This design was run with modified .lib files in place of the original ASAP7 PDK's. Gate delays, capacitances and power were changed (see the excerpt below), so these are not the results of the original ASAP7. The PDK's .lef, .gds and wire RC files are unchanged.

**src/rtl/speck_uart_ctrl.sv**
```systemverilog
`default_nettype none
// ==== speck_uart_ctrl : UART command parser / Speck core sequencer ====
// ==== rev 1.0 ====
module speck_uart_ctrl #(
  parameter int         KEY_BYTES   = 16,
  parameter int         BLOCK_BYTES = 8,
  parameter int         TIMEOUT_CYC = 1_000_000,
  parameter logic [7:0] CMD_KEY     = 8'h4B,
  parameter logic [7:0] CMD_ENC     = 8'h45
) (
  input  logic                     clk,
  input  logic                     rst,
  input  logic [7:0]               rx_data,
  input  logic                     rx_valid,
  output logic [7:0]               tx_data,
  output logic                     tx_valid,
  input  logic                     tx_busy,
  output logic [KEY_BYTES*8-1:0]   core_key,
  output logic [BLOCK_BYTES*8-1:0] core_pt,
  output logic                     core_start,
  input  logic [BLOCK_BYTES*8-1:0] core_ct,
  input  logic                     core_done,
  output logic                     key_loaded,
  output logic                     busy,
  output logic                     frame_err
);

  localparam int KW   = KEY_BYTES * 8;
  localparam int BW   = BLOCK_BYTES * 8;
  localparam int MAXB = (KEY_BYTES > BLOCK_BYTES) ? KEY_BYTES : BLOCK_BYTES;
  localparam int CW   = $clog2(MAXB + 1);
  localparam int TW   = $clog2(TIMEOUT_CYC + 1);

  localparam logic [CW-1:0] C_KEY_LAST = CW'(KEY_BYTES - 1);
  localparam logic [CW-1:0] C_PT_LAST  = CW'(BLOCK_BYTES - 1);
  localparam logic [CW-1:0] C_BLOCK    = CW'(BLOCK_BYTES);
  localparam logic [CW-1:0] C_ONE      = CW'(1);
  localparam logic [TW-1:0] C_TMO_LAST = TW'(TIMEOUT_CYC - 1);
  localparam logic [7:0]    C_ACK      = 8'h06;
  localparam logic [7:0]    C_NAK      = 8'h15;

  typedef enum logic [2:0] {
    S_IDLE      = 3'd0,
    S_GET_KEY   = 3'd1,
    S_GET_PT    = 3'd2,
    S_START     = 3'd3,
    S_WAIT_CORE = 3'd4,
    S_SEND      = 3'd5,
    S_SEND_HI   = 3'd6,
    S_SEND_LO   = 3'd7
  } state_t;

  state_t          state_q, state_d;
  logic [CW-1:0]   cnt_q, cnt_d;
  logic [TW-1:0]   tmo_q, tmo_d;
  logic [BW-1:0]   sr_q, sr_d;
  logic [KW-1:0]   key_q, key_d;
  logic [BW-1:0]   pt_q, pt_d;
  logic            key_loaded_q, key_loaded_d;
  logic [7:0]      tx_data_q, tx_data_d;
  logic            tx_valid_q, tx_valid_d;
  logic            core_start_q, core_start_d;
  logic            frame_err_q, frame_err_d;

  always_comb begin
    state_d      = state_q;
    cnt_d        = cnt_q;
    tmo_d        = tmo_q;
    sr_d         = sr_q;
    key_d        = key_q;
    pt_d         = pt_q;
    key_loaded_d = key_loaded_q;
    tx_data_d    = tx_data_q;
    tx_valid_d   = 1'b0;
    core_start_d = 1'b0;
    frame_err_d  = 1'b0;

    case (state_q)
      S_IDLE: begin
        if (rx_valid) begin
          cnt_d = '0;
          tmo_d = '0;
          if (rx_data == CMD_KEY) begin
            // The key is rewritten in place, so it is invalid until the frame completes.
            key_loaded_d = 1'b0;
            state_d      = S_GET_KEY;
          end else if ((rx_data == CMD_ENC) && key_loaded_q) begin
            state_d = S_GET_PT;
          end else begin
            frame_err_d        = (rx_data != CMD_ENC);
            sr_d               = '0;
            sr_d[BW-1 -: 8]    = C_NAK;
            cnt_d              = C_ONE;
            state_d            = S_SEND;
          end
        end
      end

      S_GET_KEY, S_GET_PT: begin
        if (rx_valid) begin
          tmo_d = '0;
          cnt_d = cnt_q + C_ONE;
          if (state_q == S_GET_KEY) begin
            key_d = {key_q[KW-9:0], rx_data};
            if (cnt_q == C_KEY_LAST) begin
              key_loaded_d    = 1'b1;
              sr_d            = '0;
              sr_d[BW-1 -: 8] = C_ACK;
              cnt_d           = C_ONE;
              state_d         = S_SEND;
            end
          end else begin
            pt_d = {pt_q[BW-9:0], rx_data};
            if (cnt_q == C_PT_LAST) begin
              state_d = S_START;
            end
          end
        end else if (tmo_q == C_TMO_LAST) begin
          frame_err_d = 1'b1;
          state_d     = S_IDLE;
        end else begin
          tmo_d = tmo_q + TW'(1);
        end
      end

      S_START: begin
        core_start_d = 1'b1;
        state_d      = S_WAIT_CORE;
      end

      S_WAIT_CORE: begin
        if (core_done) begin
          sr_d    = core_ct;
          cnt_d   = C_BLOCK;
          state_d = S_SEND;
        end
      end

      S_SEND: begin
        if (!tx_busy) begin
          tx_data_d  = sr_q[BW-1 -: 8];
          tx_valid_d = 1'b1;
          state_d    = S_SEND_HI;
        end
      end

      // Wait for the transmitter to acknowledge the strobe before looking for its idle edge.
      S_SEND_HI: begin
        if (tx_busy) begin
          state_d = S_SEND_LO;
        end
      end

      S_SEND_LO: begin
        if (!tx_busy) begin
          sr_d    = sr_q << 8;
          cnt_d   = cnt_q - C_ONE;
          state_d = (cnt_q == C_ONE) ? S_IDLE : S_SEND;
        end
      end

      default: state_d = S_IDLE;
    endcase
  end

  always_ff @(posedge clk or negedge rst) begin
    if (!rst) begin
      state_q      <= S_IDLE;
      cnt_q        <= '0;
      tmo_q        <= '0;
      sr_q         <= '0;
      key_q        <= '0;
      pt_q         <= '0;
      key_loaded_q <= 1'b0;
      tx_data_q    <= '0;
      tx_valid_q   <= 1'b0;
      core_start_q <= 1'b0;
      frame_err_q  <= 1'b0;
    end else begin
      state_q      <= state_d;
      cnt_q        <= cnt_d;
      tmo_q        <= tmo_d;
      sr_q         <= sr_d;
      key_q        <= key_d;
      pt_q         <= pt_d;
      key_loaded_q <= key_loaded_d;
      tx_data_q    <= tx_data_d;
      tx_valid_q   <= tx_valid_d;
      core_start_q <= core_start_d;
      frame_err_q  <= frame_err_d;
    end
  end

  assign tx_data    = tx_data_q;
  assign tx_valid   = tx_valid_q;
  assign core_key   = key_q;
  assign core_pt    = pt_q;
  assign core_start = core_start_q;
  assign key_loaded = key_loaded_q;
  assign frame_err  = frame_err_q;
  assign busy       = (state_q != S_IDLE);

endmodule
`default_nettype wire

```
**config.mk**
```make
export PLATFORM = asap7
export DESIGN_NAME = speck_uart_ctrl
export DESIGN_NICKNAME = d
export VERILOG_FILES = /design/src/rtl/speck_uart_ctrl.sv
export SDC_FILE = /design/constraint.sdc
export NUM_CORES = 1
export LEC_CHECK = 0
export BUFFER_PORTS_ARGS = -buffer_cell BUFx2_ASAP7_75t_R
export CAP_MARGIN = 5
export CORE_MARGIN = 0.5
export CORE_UTILIZATION = 38
export CORNER = WC
export CTS_CLUSTER_SIZE = 12
export DETAILED_ROUTE_END_ITERATION = 10
export PLACE_DENSITY = 0.58
export SYNTH_ARGS = -nofsm -noshare
export SYNTH_HDL_FRONTEND = slang
export SYNTH_SLANG_ARGS = --single-unit
export WC_NLDM_LIB_FILES = /design/modified/asap7sc7p5t_AO_RVT_SS_nldm_211120.lib /design/modified/asap7sc7p5t_INVBUF_RVT_SS_nldm_220122.lib /design/modified/asap7sc7p5t_OA_RVT_SS_nldm_211120.lib /design/modified/asap7sc7p5t_SIMPLE_RVT_SS_nldm_211120.lib /design/modified/asap7sc7p5t_SEQ_RVT_SS_nldm_220123.lib
```
**constraint.sdc**
```tcl
# times in ps, capacitances in fF
create_clock -name clk -period 970 [get_ports clk]
set_clock_uncertainty 20 [all_clocks]
set_input_delay 194 -clock clk [delete_from_list [all_inputs] [get_ports clk]]
set_output_delay 194 -clock clk [all_outputs]
set_load 1 [all_outputs]
```
**asap7_excerpts/config.mk**
```make
# Excerpt of asap7/config.mk
# A value set with ?= is a default, which the design's own settings replace.
export DONT_USE_CELLS          = *x1p*_ASAP7* *xp*_ASAP7*
export DONT_USE_CELLS          += SDF* ICG*
export IO_PLACER_H             ?= M4
export IO_PLACER_V             ?= M5
export PLACE_DENSITY ?= 0.60
export MIN_ROUTING_LAYER       ?= M2
export MIN_CLK_ROUTING_LAYER   ?= M4
export MAX_ROUTING_LAYER       ?= M7
```
**asap7_excerpts/tech.lef**
```lef
# Excerpt of asap7/lef/asap7_tech_1x_201209.lef
LAYER M2
  TYPE ROUTING ;
  DIRECTION HORIZONTAL ;
  WIDTH 0.018 ;
  PITCH 0.045 0.036 ;
END M2
LAYER M3
  TYPE ROUTING ;
  DIRECTION VERTICAL ;
  PITCH 0.036 ;
  WIDTH 0.018 ;
END M3
LAYER M4
  TYPE ROUTING ;
  DIRECTION HORIZONTAL ;
  PITCH 0.048 ;
  WIDTH 0.024 ;
END M4
LAYER M5
  TYPE ROUTING ;
  DIRECTION VERTICAL ;
  PITCH 0.048 ;
  WIDTH 0.024 ;
END M5
LAYER M6
  TYPE ROUTING ;
  DIRECTION HORIZONTAL ;
  PITCH 0.064 ;
  WIDTH 0.032 ;
END M6
LAYER M7
  TYPE ROUTING ;
  DIRECTION VERTICAL ;
  PITCH 0.064 ;
  WIDTH 0.032 ;
  TYPE ROUTING ;
  DIRECTION VERTICAL ;
END M7
# Excerpt of asap7/lef/asap7sc7p5t_28_R_1x_220121a.lef
SITE asap7sc7p5t
  CLASS CORE ;
  SIZE 0.054 BY 0.270 ;
END asap7sc7p5t
```
**asap7_excerpts/setRC.tcl**
```tcl
# Excerpt of asap7/setRC.tcl
# kohm/um and fF/um, for estimates until the routed wires are extracted.
set_layer_rc -layer M2 -resistance 4.62311E-02 -capacitance 1.84542E-01
set_layer_rc -layer M3 -resistance 3.63251E-02 -capacitance 1.53955E-01
set_layer_rc -layer M4 -resistance 2.03083E-02 -capacitance 1.89434E-01
set_layer_rc -layer M5 -resistance 1.93005E-02 -capacitance 1.71593E-01
set_layer_rc -layer M6 -resistance 1.18619E-02 -capacitance 1.76146E-01
set_layer_rc -layer M7 -resistance 1.25311E-02 -capacitance 1.47030E-01
set_wire_rc -signal -resistance 3.23151E-02 -capacitance 1.73323E-01
set_wire_rc -clock -resistance 5.13971E-02 -capacitance 1.44549E-01
```
**asap7_excerpts/modified/cells.lib**
```liberty
/* modified .lib (not the original values) */
/* Excerpt of the modified library that the flow read. Cells: for some kinds of gate, the type with
   the most instances after synthesis of run 1. It also covers part of the worst setup path after
   synthesis of run 1. Some of that path's arcs have their delay table, with only the index points
   near the path's slews and loads. Where several tables fit an arc's edges, the slowest sets its
   delay; tables that set no delay on this path are left out. Further tables are examples, with
   their first few index points only. All files have the units and conditions of the first.
   Everything else is left out. */
/* /design/modified/asap7sc7p5t_AO_RVT_SS_nldm_211120.lib (modified) */
library (asap7sc7p5t_AO_RVT_SS_nldm_211120) {
  delay_model : table_lookup;
  capacitive_load_unit (1,ff);
  leakage_power_unit : "1pW";
  time_unit : "1ps";
  voltage_unit : "1V";
  nom_voltage : 0.63;
  lu_table_template (delay_template_7x7_x1) {
    variable_1 : input_net_transition;
    variable_2 : total_output_net_capacitance;
  }
  cell (AO21x2_ASAP7_75t_R) {
    area : 0.10206;
    pin (Y) {
      direction : output;
      function : "(A1 * A2) + (B)";
      timing () {
        related_pin : "A2";
        timing_sense : positive_unate;
        timing_type : combinational;
        cell_fall (delay_template_7x7_x1) {
          index_1 ("10, 20");
          index_2 ("1.44, 2.88, 5.76");
          values ( \
            "61.1931, 69.8989, 84.2389", \
            "65.7048, 74.4361, 88.7738" \
          );
        }
      }
    }
    pin (A1) {
      direction : input;
      capacitance : 0.551;
    }
    pin (A2) {
      direction : input;
      capacitance : 0.566764;
    }
    pin (B) {
      direction : input;
      capacitance : 0.567408;
    }
  }
  cell (AO32x1_ASAP7_75t_R) {
    area : 0.11664;
    leakage_power () {
      value : 1682.79;
    }
    pin (Y) {
      direction : output;
      function : "(A1 * A2 * A3) + (B1 * B2)";
    }
    pin (A1) {
      direction : input;
      capacitance : 0.499666;
    }
    pin (A2) {
      direction : input;
      capacitance : 0.409654;
    }
    pin (A3) {
      direction : input;
      capacitance : 0.461335;
    }
    pin (B1) {
      direction : input;
      capacitance : 0.444469;
    }
    pin (B2) {
      direction : input;
      capacitance : 0.399211;
    }
  }
}
/* /design/modified/asap7sc7p5t_INVBUF_RVT_SS_nldm_220122.lib (modified) */
library (asap7sc7p5t_INVBUF_RVT_SS_nldm_211120) {
  lu_table_template (delay_template_7x7_x1) {
    variable_1 : input_net_transition;
    variable_2 : total_output_net_capacitance;
  }
  cell (BUFx2_ASAP7_75t_R) {
    area : 0.0729;
    leakage_power () {
      value : 1150.4;
    }
    pin (Y) {
      direction : output;
      function : "A";
    }
    pin (A) {
      direction : input;
      capacitance : 0.643255;
    }
  }
  cell (BUFx3_ASAP7_75t_R) {
    area : 0.08748;
    pin (Y) {
      direction : output;
      function : "A";
      timing () {
        related_pin : "A";
        timing_sense : positive_unate;
        timing_type : combinational;
        cell_fall (delay_template_7x7_x1) {
          index_1 ("10, 20, 40, 80");
          index_2 ("5.76, 11.52");
          values ( \
            "31.5583, 40.4516", \
            "34.8261, 43.7267", \
            "41.01, 49.907", \
            "50.9476, 60.0433" \
          );
        }
      }
    }
    pin (A) {
      direction : input;
      capacitance : 0.746388;
    }
  }
  cell (INVx1_ASAP7_75t_R) {
    area : 0.04374;
    leakage_power () {
      value : 756.659;
    }
    pin (Y) {
      direction : output;
      function : "!A";
      timing () {
        related_pin : "A";
        timing_sense : negative_unate;
        timing_type : combinational;
        cell_rise (delay_template_7x7_x1) {
          index_1 ("5, 10");
          index_2 ("0.72, 1.44");
          values ( \
            "14.0098, 20.6189", \
            "16.5048, 23.1594" \
          );
        }
      }
    }
    pin (A) {
      direction : input;
      capacitance : 0.781334;
    }
  }
}
/* /design/modified/asap7sc7p5t_OA_RVT_SS_nldm_211120.lib (modified) */
library (asap7sc7p5t_OA_RVT_SS_nldm_211120) {
  lu_table_template (delay_template_7x7_x1) {
    variable_1 : input_net_transition;
    variable_2 : total_output_net_capacitance;
  }
  power_lut_template (power_template_7x7_x1) {
    variable_1 : input_transition_time;
    variable_2 : total_output_net_capacitance;
  }
  cell (OA21x2_ASAP7_75t_R) {
    area : 0.10206;
    leakage_power () {
      value : 2246.11;
    }
    pin (Y) {
      direction : output;
      function : "(A1 * B) + (A2 * B)";
      internal_power () {
        related_pin : "B";
        when : "(!A1 * A2)";
        rise_power (power_template_7x7_x1) {
          index_1 ("5, 10, 20");
          index_2 ("1.44, 2.88");
          values ( \
            "0.17895, 0.186811", \
            "0.176446, 0.184031", \
            "0.172218, 0.179085" \
          );
        }
      }
    }
    pin (A1) {
      direction : input;
      capacitance : 0.538655;
    }
    pin (A2) {
      direction : input;
      capacitance : 0.57007;
    }
    pin (B) {
      direction : input;
      capacitance : 0.558188;
    }
  }
  cell (OAI21x1_ASAP7_75t_R) {
    area : 0.11664;
    pin (Y) {
      direction : output;
      function : "(!A1 * !A2) + (!B)";
      timing () {
        related_pin : "B";
        timing_sense : negative_unate;
        timing_type : combinational;
        when : "(!A1 * A2)";
        cell_rise (delay_template_7x7_x1) {
          index_1 ("20, 40");
          index_2 ("0.72, 1.44, 2.88");
          values ( \
            "11.5518, 14.1667, 18.3997", \
            "15.2487, 18.9008, 24.5542" \
          );
        }
      }
    }
    pin (A1) {
      direction : input;
      capacitance : 1.07965;
    }
    pin (A2) {
      direction : input;
      capacitance : 0.918085;
    }
    pin (B) {
      direction : input;
      capacitance : 1.22594;
    }
  }
}
/* /design/modified/asap7sc7p5t_SIMPLE_RVT_SS_nldm_211120.lib (modified) */
library (asap7sc7p5t_SIMPLE_RVT_SS_nldm_211120) {
  lu_table_template (delay_template_7x7_x1) {
    variable_1 : input_net_transition;
    variable_2 : total_output_net_capacitance;
  }
  power_lut_template (power_template_7x7_x1) {
    variable_1 : input_transition_time;
    variable_2 : total_output_net_capacitance;
  }
  cell (AND2x2_ASAP7_75t_R) {
    area : 0.08748;
    leakage_power () {
      value : 2168.12;
    }
    pin (Y) {
      direction : output;
      function : "(A * B)";
      timing () {
        related_pin : "A";
        timing_sense : positive_unate;
        timing_type : combinational;
        cell_rise (delay_template_7x7_x1) {
          index_1 ("5, 10");
          index_2 ("1.44, 2.88");
          values ( \
            "29.4649, 35.3729", \
            "30.9497, 36.8548" \
          );
        }
      }
    }
    pin (A) {
      direction : input;
      capacitance : 0.478821;
    }
    pin (B) {
      direction : input;
      capacitance : 0.524715;
    }
  }
  cell (NAND2x1_ASAP7_75t_R) {
    area : 0.08748;
    leakage_power () {
      value : 958.706;
    }
    pin (Y) {
      direction : output;
      function : "(!A) + (!B)";
      timing () {
        related_pin : "A";
        timing_sense : negative_unate;
        timing_type : combinational;
        cell_rise (delay_template_7x7_x1) {
          index_1 ("5, 10, 20");
          index_2 ("0.72, 1.44");
          values ( \
            "19.4741, 25.6491", \
            "21.6132, 27.8412", \
            "26.2156, 32.4058" \
          );
        }
      }
      internal_power () {
        related_pin : "B";
        rise_power (power_template_7x7_x1) {
          index_1 ("5, 10, 20");
          index_2 ("0.72, 1.44, 2.88");
          values ( \
            "0.168769, 0.174048, 0.177888", \
            "0.161838, 0.168448, 0.173026", \
            "0.156455, 0.160021, 0.166695" \
          );
        }
      }
    }
    pin (A) {
      direction : input;
      capacitance : 0.971144;
    }
    pin (B) {
      direction : input;
      capacitance : 0.970666;
    }
  }
  cell (NOR2x1_ASAP7_75t_R) {
    area : 0.08748;
    leakage_power () {
      value : 1501.31;
    }
    pin (Y) {
      direction : output;
      function : "(!A * !B)";
      timing () {
        related_pin : "A";
        timing_sense : negative_unate;
        timing_type : combinational;
        cell_rise (delay_template_7x7_x1) {
          index_1 ("5, 10, 20");
          index_2 ("0.72, 1.44");
          values ( \
            "13.6658, 18.2229", \
            "15.2653, 19.8562", \
            "18.0342, 22.6594" \
          );
        }
      }
    }
    pin (A) {
      direction : input;
      capacitance : 0.987215;
    }
    pin (B) {
      direction : input;
      capacitance : 1.00344;
    }
  }
  cell (OR3x1_ASAP7_75t_R) {
    area : 0.08748;
    leakage_power () {
      value : 1345.95;
    }
    pin (Y) {
      direction : output;
      function : "(A) + (B) + (C)";
      timing () {
        related_pin : "B";
        timing_sense : positive_unate;
        timing_type : combinational;
        cell_fall (delay_template_7x7_x1) {
          index_1 ("10, 20, 40");
          index_2 ("0.72, 1.44");
          values ( \
            "38.2955, 43.1482", \
            "40.1451, 45.0027", \
            "43.9752, 48.8456" \
          );
        }
      }
    }
    pin (A) {
      direction : input;
      capacitance : 0.631556;
    }
    pin (B) {
      direction : input;
      capacitance : 0.587538;
    }
    pin (C) {
      direction : input;
      capacitance : 0.588138;
    }
  }
  cell (TIEHIx1_ASAP7_75t_R) {
    area : 0.04374;
    leakage_power () {
      value : 0.767394;
    }
    pin (H) {
      direction : output;
      function : "1";
    }
  }
  cell (XNOR2x2_ASAP7_75t_R) {
    area : 0.16038;
    leakage_power () {
      value : 1869.58;
    }
    pin (Y) {
      direction : output;
      function : "(A * B) + (!A * !B)";
      timing () {
        related_pin : "A";
        timing_sense : positive_unate;
        timing_type : combinational;
        when : "B";
        cell_rise (delay_template_7x7_x1) {
          index_1 ("5, 10");
          index_2 ("1.44, 2.88, 5.76");
          values ( \
            "33.8372, 40.0819, 50.8716", \
            "35.2415, 41.4883, 52.2791" \
          );
        }
      }
    }
    pin (A) {
      direction : input;
      capacitance : 1.27209;
    }
    pin (B) {
      direction : input;
      capacitance : 1.2109;
    }
  }
}
/* /design/modified/asap7sc7p5t_SEQ_RVT_SS_nldm_220123.lib (modified) */
library (asap7sc7p5t_SEQ_RVT_SS_nldm_220123) {
  lu_table_template (delay_template_7x7) {
    variable_1 : input_net_transition;
    variable_2 : total_output_net_capacitance;
  }
  power_lut_template (passive_power_template_7x1) {
    variable_1 : input_transition_time;
  }
  cell (DFFASRHQNx1_ASAP7_75t_R) {
    area : 0.37908;
    leakage_power () {
      value : 2282.5;
    }
    pin (QN) {
      direction : output;
      function : "IQN";
      timing () {
        related_pin : "CLK";
        timing_sense : non_unate;
        timing_type : rising_edge;
        cell_rise (delay_template_7x7) {
          index_1 ("5, 10");
          index_2 ("0.72, 1.44, 2.88");
          values ( \
            "98.7885, 109.44, 127.102", \
            "101.202, 111.872, 129.529" \
          );
        }
      }
    }
    pin (CLK) {
      direction : input;
      capacitance : 0.416623;
      internal_power () {
        when : "(!D * !RESETN * !SETN * !QN)";
        rise_power (passive_power_template_7x1) {
          index_1 ("5, 10");
          values ( \
            "0.248354, 0.246514" \
          );
        }
      }
    }
    pin (D) {
      direction : input;
      capacitance : 0.506699;
    }
    pin (RESETN) {
      direction : input;
      capacitance : 0.675864;
    }
    pin (SETN) {
      direction : input;
      capacitance : 0.985354;
    }
    ff (IQN,IQNN) {
      clear : "!SETN";
      clocked_on : "CLK";
      next_state : "!D";
      preset : "!RESETN";
    }
  }
}
```
The following results are with the modified .lib, not the original.
* Cells and area after synthesis of run 1, for the excerpt's cell types
** Instances and area
- INVx1 :: count 305, area of all instances 13.341 um^2
- DFFASRHQNx1 :: count 296, area of all instances 112.208 um^2
- OA21x2 :: count 249, area of all instances 25.413 um^2
- NAND2x1 :: count 193, area of all instances 16.884 um^2
- OR3x1 :: count 78, area of all instances 6.823 um^2
- BUFx2 :: count 76, area of all instances 5.540 um^2
- AO32x1 :: count 55, area of all instances 6.415 um^2
- AND2x2 :: count 32, area of all instances 2.799 um^2
- OAI21x1 :: count 17, area of all instances 1.983 um^2
- BUFx3 :: count 13, area of all instances 1.137 um^2
- NOR2x1 :: count 8, area of all instances 0.700 um^2
- XNOR2x2 :: count 4, area of all instances 0.642 um^2
- AO21x2 :: count 1, area of all instances 0.102 um^2
- TIEHIx1 :: count 1, area of all instances 0.044 um^2
- types not in the excerpt (26) :: count 147, area of all instances 16.490 um^2
- all cells :: count 1475, area of all instances 210.521 um^2

* Cell delays on the worst setup path before layout of run 1
No wires, ideal clock.
** Start of the path
- Path type :: input-to-reg
- Input arrival :: 194.0 ps
** Arc by arc
- OR3x1 :: pins C to Y, transitions fall to fall, input transition 0.0 ps, output load 0.57 fF, arc delay 35.9 ps, arrival at the output 229.9 ps
- AO21x2 :: pins A2 to Y, transitions fall to fall, input transition 15.2 ps, output load 1.97 fF, arc delay 66.8 ps, arrival at the output 296.7 ps
- AO221x1 :: pins B2 to Y, transitions fall to fall, input transition 34.1 ps, output load 2.77 fF, arc delay 104.7 ps, arrival at the output 401.4 ps
- BUFx3 :: pins A to Y, transitions fall to fall, input transition 64.3 ps, output load 6.65 fF, arc delay 48.5 ps, arrival at the output 449.8 ps
- BUFx3 :: pins A to Y, transitions fall to fall, input transition 27.4 ps, output load 5.88 fF, arc delay 37.3 ps, arrival at the output 487.1 ps
- OR3x1 :: pins B to Y, transitions fall to fall, input transition 24.0 ps, output load 1.23 fF, arc delay 44.3 ps, arrival at the output 531.4 ps
- OAI21x1 :: pins B to Y, transitions fall to rise, input transition 21.2 ps, output load 0.51 fF, arc delay 11.0 ps, arrival at the output 542.4 ps
** End of the path
- Arrival :: 542.4 ps
- Required time :: 899.5 ps
- Path slack :: 357.1 ps

The following results are with the modified .lib, not the original.
==> results of run 1 <==
## worst max-delay path by stage
stage | from | slack, ps | to
after global placement | rx_valid | 212 | sr_q[15]
after floorplan | tx_busy | 357 | sr_q[56]
after global routing | state_q[1] | 146 | sr_q[53]
after CTS | state_q[1] | 192 | sr_q[53]
final | state_q[1] | 164 | sr_q[53]
after detailed placement | state_q[1] | 202 | sr_q[29]
## per-layer routing
layer | vias up | share of wire, %
M5 | 0 | 2.8
M7 | - | 0
M3 | 947 | 48
M2 | 8432 | 39
M4 | 176 | 9.7
M1 | 5522 | -
M6 | 0 | 0
## power groups by stage
| stage | clock network, mW | logic [mW] | registers (mW) |
|---|---|---|---|
| 6_report | 0.272 | 0.792 | 0.660 |
| 3_3_place_gp | 0 | 0.785 | 0.665 |
| 3_5_place_dp | 0 | 0.789 | 0.667 |
| 5_1_grt | 0.286 | 0.827 | 0.669 |
| 2_1_floorplan | 0 | 0.623 | 0.651 |
| 4_1_cts | 0.277 | 0.792 | 0.662 |
## layout make-up
type	count	area (µm²)	share of cell area (%)
tie cells	296	12.9	5.11
clock buffers	29	8.86	3.50
well taps	174	5.07	2.00
repair buffers	300	22.8	9.00
multi-input cells	780	77.8	30.7
clock inverters	1	0.0583	0.0230
inverters	306	13.5	5.32
flip-flops and latches	296	112	44.3
## registers in the layout, summed over array words and instances, names as in the netlist
signal	count
sr_q	64
key_loaded	1
tmo_q	20
state_q	3
cnt_q	5
tx_valid	1
tx_data	8
frame_err	1
core_key	128
core_start	1
core_pt	64
## stage by stage
step                total power, mW  utilization [%]
finish                         1.72             45.9
global route                   1.78             45.9
CTS                            1.73             45.9
detailed placement             1.46             44.3
global placement               1.45             44.3
floorplan                      1.27                -
## cell families (layout without fill, tap and decap cells)
family                    Yosys count  after routing  synth area share, %
buffers and inverters             398            636                 9.75
AOI/OAI and AO/OA                 393            393                 20.0
and+or+nand+nor                   381            381                 16.4
DFF                               296            296                 53.3
xor gates and xnor gates            6              6                0.457
other                               1            296               0.0208
## cell usage in the layout (no fill, tap or decap), types with 3 or more instances in the layout
cell type / instances
NAND2x1: 193
OR2x2: 7
OR4x1: 18
OAI21x1: 17
BUFx3: 3
INVx1: 304
OR3x1: 78
OR5x1: 3
AO31x2: 3
BUFx10: 4
DFFASRHQNx1: 296
AND5x1: 9
OA21x2: 249
NOR3x1: 3
AND4x1: 11
AOI21x1: 6
OAI22x1: 4
XNOR2x2: 4
TIEHIx1: 296
BUFx8: 4
OA211x2: 5
NOR2x1: 8
AND2x2: 32
AO221x1: 3
BUFx2: 288
BUFx16f: 26
AO21x1: 39
AO32x1: 55
AND3x1: 15
==> flow_summary.json, run 1 <==
{
  "cpPeakStageDelay_ps": 204,
  "ys.flop_type": "DFFASRHQNx1",
  "synth.area.top_cells": "DFFASRHQNx1 53%, OA21x2 12%, NAND2x1 8.0%, INVx1 6.3%, OR3x1 3.2%",
  "cts_resized": 0,
  "relSlewSlack_pct": -2.74,
  "top_usage_layer": "M2",
  "maxCapViolations": 0,
  "firstDrtPassIters": 4,
  "globalplace.congestion": 0.554,
  "drtIter0Drc": 253,
  "cellPowerDensity_nw_per_um2": 6810,
  "worstSetupEndpointType": "flip-flop",
  "totalWireLength_mm": 4.69,
  "die-height_um": 24.5,
  "path_clk_slew_ps": 16,
  "finalMaxSlewViolations": 28,
  "comb_power_share_pct": 45.9,
  "worstSetupPathDepth": 6,
  "violations": "slew limit",
  "rsz0062_at_grt": "no",
  "design.die.area_um2": 602,
  "core-area_um2": 552,
  "htreeDepth": 1,
  "ir_drop_uv": 1570,
  "crit_required_ps": 1029,
  "ios": 282,
  "cts_buffers": 28,
  "grt-ovfl-total": 0,
  "wl_m4_um": 453,
  "antennaDiodeCount": 0,
  "gr-usage-all-layers_pct": 9.17,
  "nFillCells": 2940,
  "clkPwrFrac_pct": 15.8,
  "synthDistinctLibCells": 40,
  "p_int_mw": 1.18,
  "dp.cells": 2152,
  "power_frac_seq_pct": 38.3,
  "detail-route-antenna-nets": 0,
  "cts_sinks": 296,
  "drc": 0,
  "dp_hpwl_mm": 3.26,
  "grt.m4_usage_pct": 2.56,
  "crit_buf_inv": 2,
  "outcome": "complete, but fails checks",
  "start_kind": "flip-flop",
  "yosysTopAreaCell": "DFFASRHQNx1",
  "final_cell_area_um2": 253,
  "grt_max_degree": 125,
  "cp.arrival_ps": 865,
  "yosysMostFrequentCell": "INVx1",
  "grtUsagem3_pct": 18.2,
  "post-route-period-util_pct": 83.1,
  "swShare_pct": 31.4,
  "grt_pass1_vias": 13700,
  "r2r_start": "state_q[1]",
  "fin_nets": 2085,
  "finalSetupViolCount": 0,
  "layout-drive-gt1-share_pct": 32.1,
  "m3WireLength_mm": 2.26,
  "crit_path_max_fanout": 47,
  "port_buffers": 281,
  "ys_warn_count": 1,
  "via_per_inst": 6.91,
  "leakagePower_nw": 1810,
  "routedLengthm2_mm": 1.84,
  "clock-root-buffer": "BUFx8",
  "syn_area_per_cell_um2": 0.143,
  "postCtsHoldBufs": 0,
  "finalHoldViolCount": 0,
  "whs_ps": 42.2,
  "ys_seq_area_share_pct": 53.3,
  "setup_tns_ps": 0,
  "r2r-end": "sr_q[53]",
  "reg2reg_depth": 6,
  "min_period_ps": 806,
  "area_growth_pct": 20.2,
  "clk_latency_ps": 132,
  "netlist_area_um2": 211,
  "p_switching_mw": 0.542,
  "pre_cts_ws_ps": 202,
  "critical_path_class": "flip-flop to flip-flop",
  "reg2reg_slack_ps": 164,
  "clock_path_buffers": 3,
  "postCtsSetupBuffers": 0,
  "synthDominantCellAreaShare_pct": 53.3,
  "fmaxAchievable_mhz": 1240,
  "hold_path.class": "input pin to asynchronous set/reset pin",
  "die_w_um": 24.5,
  "worst_pin_slew_ps": 329,
  "cts_tree": "built",
  "ys_ff_latch": 296,
  "crit_path_top_delay_cell": "DFFASRHQNx1",
  "synthArstFlopShare_pct": 100,
  "start_util_pct": 38.2,
  "finalNonFillerCells": 2182,
  "timing.final.ws_setup_ps": 164,
  "placed_area_um2": 244,
  "synth_cells": 1475,
  "grt_first_pass_wirelength_mm": 7.26,
  "rows": 87,
  "crit_chain": "INVx1, AND3x1, AO221x2, NOR2x2, BUFx5, OA21x2",
  "yosys-top-cells-count": "305 x INVx1, 296 x DFFASRHQNx1, 249 x OA21x2",
  "wire_per_inst_um": 2.15,
  "grt_use_m2_pct": 22.5,
  "vias": 15100,
  "critPathTopFamily": "buffers and inverters"
}
(Power assumes the default switching activity.)
==> run 2, diff against run 1 <==
Clock period 970 ps to 780 ps, I/O delays scaled along.
The following results are with the modified .lib, not the original.
==> flow_summary.json, run 2 (synthesized netlist as in run 1, its figures left out) <==
{
  "outcome": "complete, no violations",
  "design.die.area_um2": 602,
  "globalplace.congestion": 0.552,
  "die-height_um": 24.5,
  "drtIter0Drc": 250,
  "fin_nets": 2092,
  "cellPowerDensity_nw_per_um2": 8440,
  "cts_resized": 0,
  "finalSetupViolCount": 0,
  "setup_tns_ps": 0,
  "gr-usage-all-layers_pct": 9.36,
  "critical_path_class": "flip-flop to flip-flop",
  "postCtsHoldBufs": 0,
  "post-route-period-util_pct": 88.0,
  "core-area_um2": 552,
  "area_growth_pct": 20.5,
  "crit_path_max_fanout": 56,
  "die_w_um": 24.5,
  "min_period_ps": 687,
  "antennaDiodeCount": 0,
  "start_kind": "flip-flop",
  "firstDrtPassIters": 4,
  "via_per_inst": 6.92,
  "largest_register_ffs": 128,
  "grt_first_pass_wirelength_mm": 7.40,
  "layout-drive-gt1-share_pct": 32.3,
  "totalWireLength_mm": 4.77,
  "rows": 87,
  "fmaxAchievable_mhz": 1460,
  "cts_sinks": 296,
  "clk_latency_ps": 131,
  "dp_hpwl_mm": 3.33,
  "relSlewSlack_pct": 4.20,
  "most-common-layout-cells": "304 x INVx1, 296 x DFFASRHQNx1, 296 x TIEHIx1, 292 x BUFx2, 249 x OA21x2",
  "start_util_pct": 38.2,
  "postCtsSetupBuffers": 0,
  "reg2reg_depth": 8,
  "rsz0062_at_grt": "no",
  "grt_max_degree": 127,
  "grt-ovfl-total": 0,
  "grt_pass1_vias": 13800,
  "worst_pin_slew_ps": 307,
  "path_clk_slew_ps": 16,
  "leakagePower_nw": 1820,
  "finalMaxSlewViolations": 0,
  "vias": 15200,
  "wire_per_inst_um": 2.18,
  "clock_path_buffers": 3,
  "clock-root-buffer": "BUFx8",
  "hold_path.class": "input pin to asynchronous set/reset pin",
  "final_common_cell": "INVx1",
  "nFillCells": 2922,
  "finalHoldViolCount": 0,
  "cts_tree": "built",
  "drc": 0,
  "ir_drop_uv": 2200,
  "crit_required_ps": 869,
  "ios": 282,
  "worstSetupEndpointType": "flip-flop",
  "htreeDepth": 1,
  "detail-route-antenna-nets": 0,
  "maxCapViolations": 0,
  "cp.arrival_ps": 776,
  "port_buffers": 281,
  "p_total_mw": 2.14,
  "cts_buffers": 28
}
## run 2: worst paths after layout
path	from	end	slack, ps
max	state_q[2]	sr_q[18]	93
min	rst	core_key[64]	14
max reg2reg	state_q[2]	sr_q[18]	93
min reg2reg	sr_q[7]	sr_q[7]	85
min in group clk	core_ct[5]	sr_q[5]	42
max in group asynchronous	rst	tx_data[5]	469
## run 2: stage by stage
| step | setup slack (ps) | area [µm²] | hold WS, ps | cells | utilization, % |
|---|---|---|---|---|---|
| 2_1_floorplan | 182 | 223 | 80.4 | 1770 | - |
| 3_3_place_gp | 114 | 245 | 84.9 | 2159 | 44.3 |
| 4_1_cts | 97.4 | 254 | 21.1 | 2189 | 46.0 |
| 6_report | 93.2 | 254 | 13.5 | 2189 | 46.0 |
| 5_1_grt | 68.1 | 254 | 7.87 | 2189 | 46.0 |
| 3_5_place_dp | 100 | 245 | 85.0 | 2159 | 44.3 |
## run 2: critical path, cell delays in order, from the launching register on
cell         delay (ps)
DFFASRHQNx1         128
BUFx2                68
AND3x1               83
INVx3                45
AOI211x1             62
BUFx6f               61
NOR2x2               40
BUFx5                68
OA21x2               51
## run 2: cell type report
| cell class | instances | area, µm² | area share [%] |
|---|---|---|---|
| well taps | 174 | 5.07 | 2.00 |
| tie cells | 296 | 12.9 | 5.11 |
| multi-input cells | 780 | 77.8 | 30.7 |
| clock buffers | 29 | 8.86 | 3.50 |
| flip-flops and latches | 296 | 112 | 44.2 |
| repair buffers | 307 | 23.2 | 9.16 |
| inverters | 306 | 13.5 | 5.31 |
| clock inverters | 1 | 0.0583 | 0.0230 |
## run 2: metal layers
layer,track usage (%),wire length (µm),part of all wire [%]
M2,23.0,1860,39
M3,18.4,2300,48
M4,2.69,459,9.6
M5,1.97,147,3.1
M6,0,0,0
M7,0,0,0
## run 2: where the power goes
part	internal [mW]	total (mW)	switching [mW]
Clock	0.204	0.338	0.134
Combinational	0.558	0.987	0.428
Sequential	0.703	0.816	0.113
==> run 3, diff against run 2 <==
Settings changed: MAX_ROUTING_LAYER set to M5, PLACE_DENSITY 0.58 to 0.57.
The following results are with the modified .lib, not the original.
==> flow_summary.json, run 3 (synthesized netlist as in run 1, its figures left out) <==
{
  "p_switching_mw": 0.677,
  "grt_first_pass_wirelength_mm": 7.38,
  "design.die.area_um2": 602,
  "via_per_inst": 6.86,
  "cts_tree": "built",
  "cts_resized": 0,
  "gr-usage-all-layers_pct": 12.2,
  "grtUsagem3_pct": 18.6,
  "clk_latency_ps": 132,
  "grt_max_degree": 121,
  "vias": 15100,
  "leakagePower_nw": 1840,
  "reg2reg_slack_ps": 66,
  "setup_tns_ps": 0,
  "clock-root-buffer": "BUFx8",
  "crit_path_max_fanout": 55,
  "grt-ovfl-total": 0,
  "antennaDiodeCount": 0,
  "reg2reg_depth": 7,
  "post-route-period-util_pct": 91.5,
  "outcome": "complete, no violations",
  "dp.cells": 2162,
  "largest_register_ffs": 128,
  "cts_buffers": 28,
  "cellPowerDensity_nw_per_um2": 8440,
  "crit_buf_inv": 3,
  "critical_path_class": "flip-flop to flip-flop",
  "rsz0062_at_grt": "no",
  "port_buffers": 281,
  "swShare_pct": 31.5,
  "die-height_um": 24.5,
  "fmaxAchievable_mhz": 1400,
  "drc": 0,
  "ir_drop_uv": 2340,
  "r2r_start": "state_q[1]",
  "critPathTopFamily": "buffers and inverters",
  "worst_pin_slew_ps": 305,
  "nFillCells": 2927,
  "maxCapViolations": 0,
  "relSlewSlack_pct": 4.61,
  "dp_hpwl_mm": 3.32,
  "finalSetupViolCount": 0,
  "start_kind": "flip-flop",
  "r2r-end": "sr_q[57]",
  "area_growth_pct": 20.9,
  "min_period_ps": 714,
  "crit_path_top_delay_cell": "DFFASRHQNx1",
  "power_frac_seq_pct": 38.1,
  "crit_chain": "BUFx2, INVx1, AND3x1, AO221x2, BUFx3, OA21x2, AOI21x1",
  "grt_pass1_vias": 13600,
  "detail-route-antenna-nets": 0,
  "grt.m4_usage_pct": 2.12,
  "worstSetupEndpointType": "flip-flop",
  "rows": 87,
  "finalNonFillerCells": 2194,
  "most-common-layout-cells": "304 x INVx1, 296 x DFFASRHQNx1, 296 x TIEHIx1, 295 x BUFx2, 249 x OA21x2",
  "path_clk_slew_ps": 17,
  "top_usage_layer": "M2",
  "cts_sinks": 296,
  "crit_required_ps": 829,
  "die_w_um": 24.5,
  "clock_path_buffers": 3,
  "wire_per_inst_um": 2.16,
  "comb_power_share_pct": 46.1,
  "p_int_mw": 1.47,
  "postCtsSetupBuffers": 0,
  "final_common_cell": "INVx1",
  "cpPeakStageDelay_ps": 115,
  "start_util_pct": 38.2,
  "firstDrtPassIters": 4,
  "drtIter0Drc": 356,
  "totalWireLength_mm": 4.75,
  "hold_path.class": "input pin to asynchronous set/reset pin",
  "core-area_um2": 552,
  "globalplace.congestion": 0.612,
  "ios": 282,
  "clkPwrFrac_pct": 15.8,
  "cp.arrival_ps": 763,
  "fin_nets": 2097,
  "layout-drive-gt1-share_pct": 32.5,
  "postCtsHoldBufs": 0,
  "htreeDepth": 1,
  "grt_use_m2_pct": 23.4,
  "finalMaxSlewViolations": 0,
  "finalHoldViolCount": 0
}
==> run 3: cell count changes in the layout (fill, tap and decap cells not counted), sizes merged <==
cell	change
BUF	+5
==> run 3: worst max-delay path by stage <==
stage,startpoint,to,cells after the start
CTS,state_q[1],sr_q[57],7
global route,state_q[1],sr_q[57],7
finish,state_q[1],sr_q[57],7
global placement,state_q[1],sr_q[57],7
detailed placement,state_q[1],sr_q[57],7
floorplan,state_q[1],sr_q[56],8
==> run 3: power groups by stage <==
| stage | clock [mW] | combinational (mW) | sequential (mW) |
|---|---|---|---|
| 3_5_place_dp | 0 | 0.989 | 0.826 |
| 5_1_grt | 0.357 | 1.04 | 0.829 |
| 3_3_place_gp | 0 | 0.984 | 0.825 |
| 6_report | 0.339 | 0.991 | 0.818 |
| 4_1_cts | 0.345 | 0.992 | 0.820 |
| 2_1_floorplan | 0 | 0.774 | 0.809 |
==> run 3: worst reg2reg max path, stage delays in order (launching register included) <==
cell	delay, ps
DFFASRHQNx1	115
BUFx2	79
INVx1	92
AND3x1	54
AO221x2	110
BUFx3	89
OA21x2	65
AOI21x1	30
==> run 3: cell type report <==
cell class                 instances  area, µm²  share of cell area (%)
clock buffer                      29       8.86                    3.48
clock inverter                     1     0.0583                  0.0229
inverter                         306       13.5                    5.29
multi-input combinational        780       77.8                    30.5
sequential                       296        112                    44.1
tap                              174       5.07                    1.99
tie                              296       12.9                    5.09
timing repair buffer             312       24.2                    9.51
==> run 3: routing by layer <==
metal	vias up	wire length [µm]
M2	8445	1890
M5	0	135
M6	0	0
M3	882	2310
M1	5546	-
M7	-	0
M4	186	414
==> run 3: per-stage QoR <==
stage	utilization [%]	hold WS, ps	instance area [µm²]	total power, mW	setup slack [ps]
2_1_floorplan	-	80.4	223	1.58	182
3_3_place_gp	44.4	84.3	245	1.81	91.0
3_5_place_dp	44.4	84.7	245	1.82	83.2
4_1_cts	46.0	9.11	254	2.16	74.5
5_1_grt	46.1	14.5	255	2.22	51.0
6_report	46.1	18.5	255	2.15	66.4
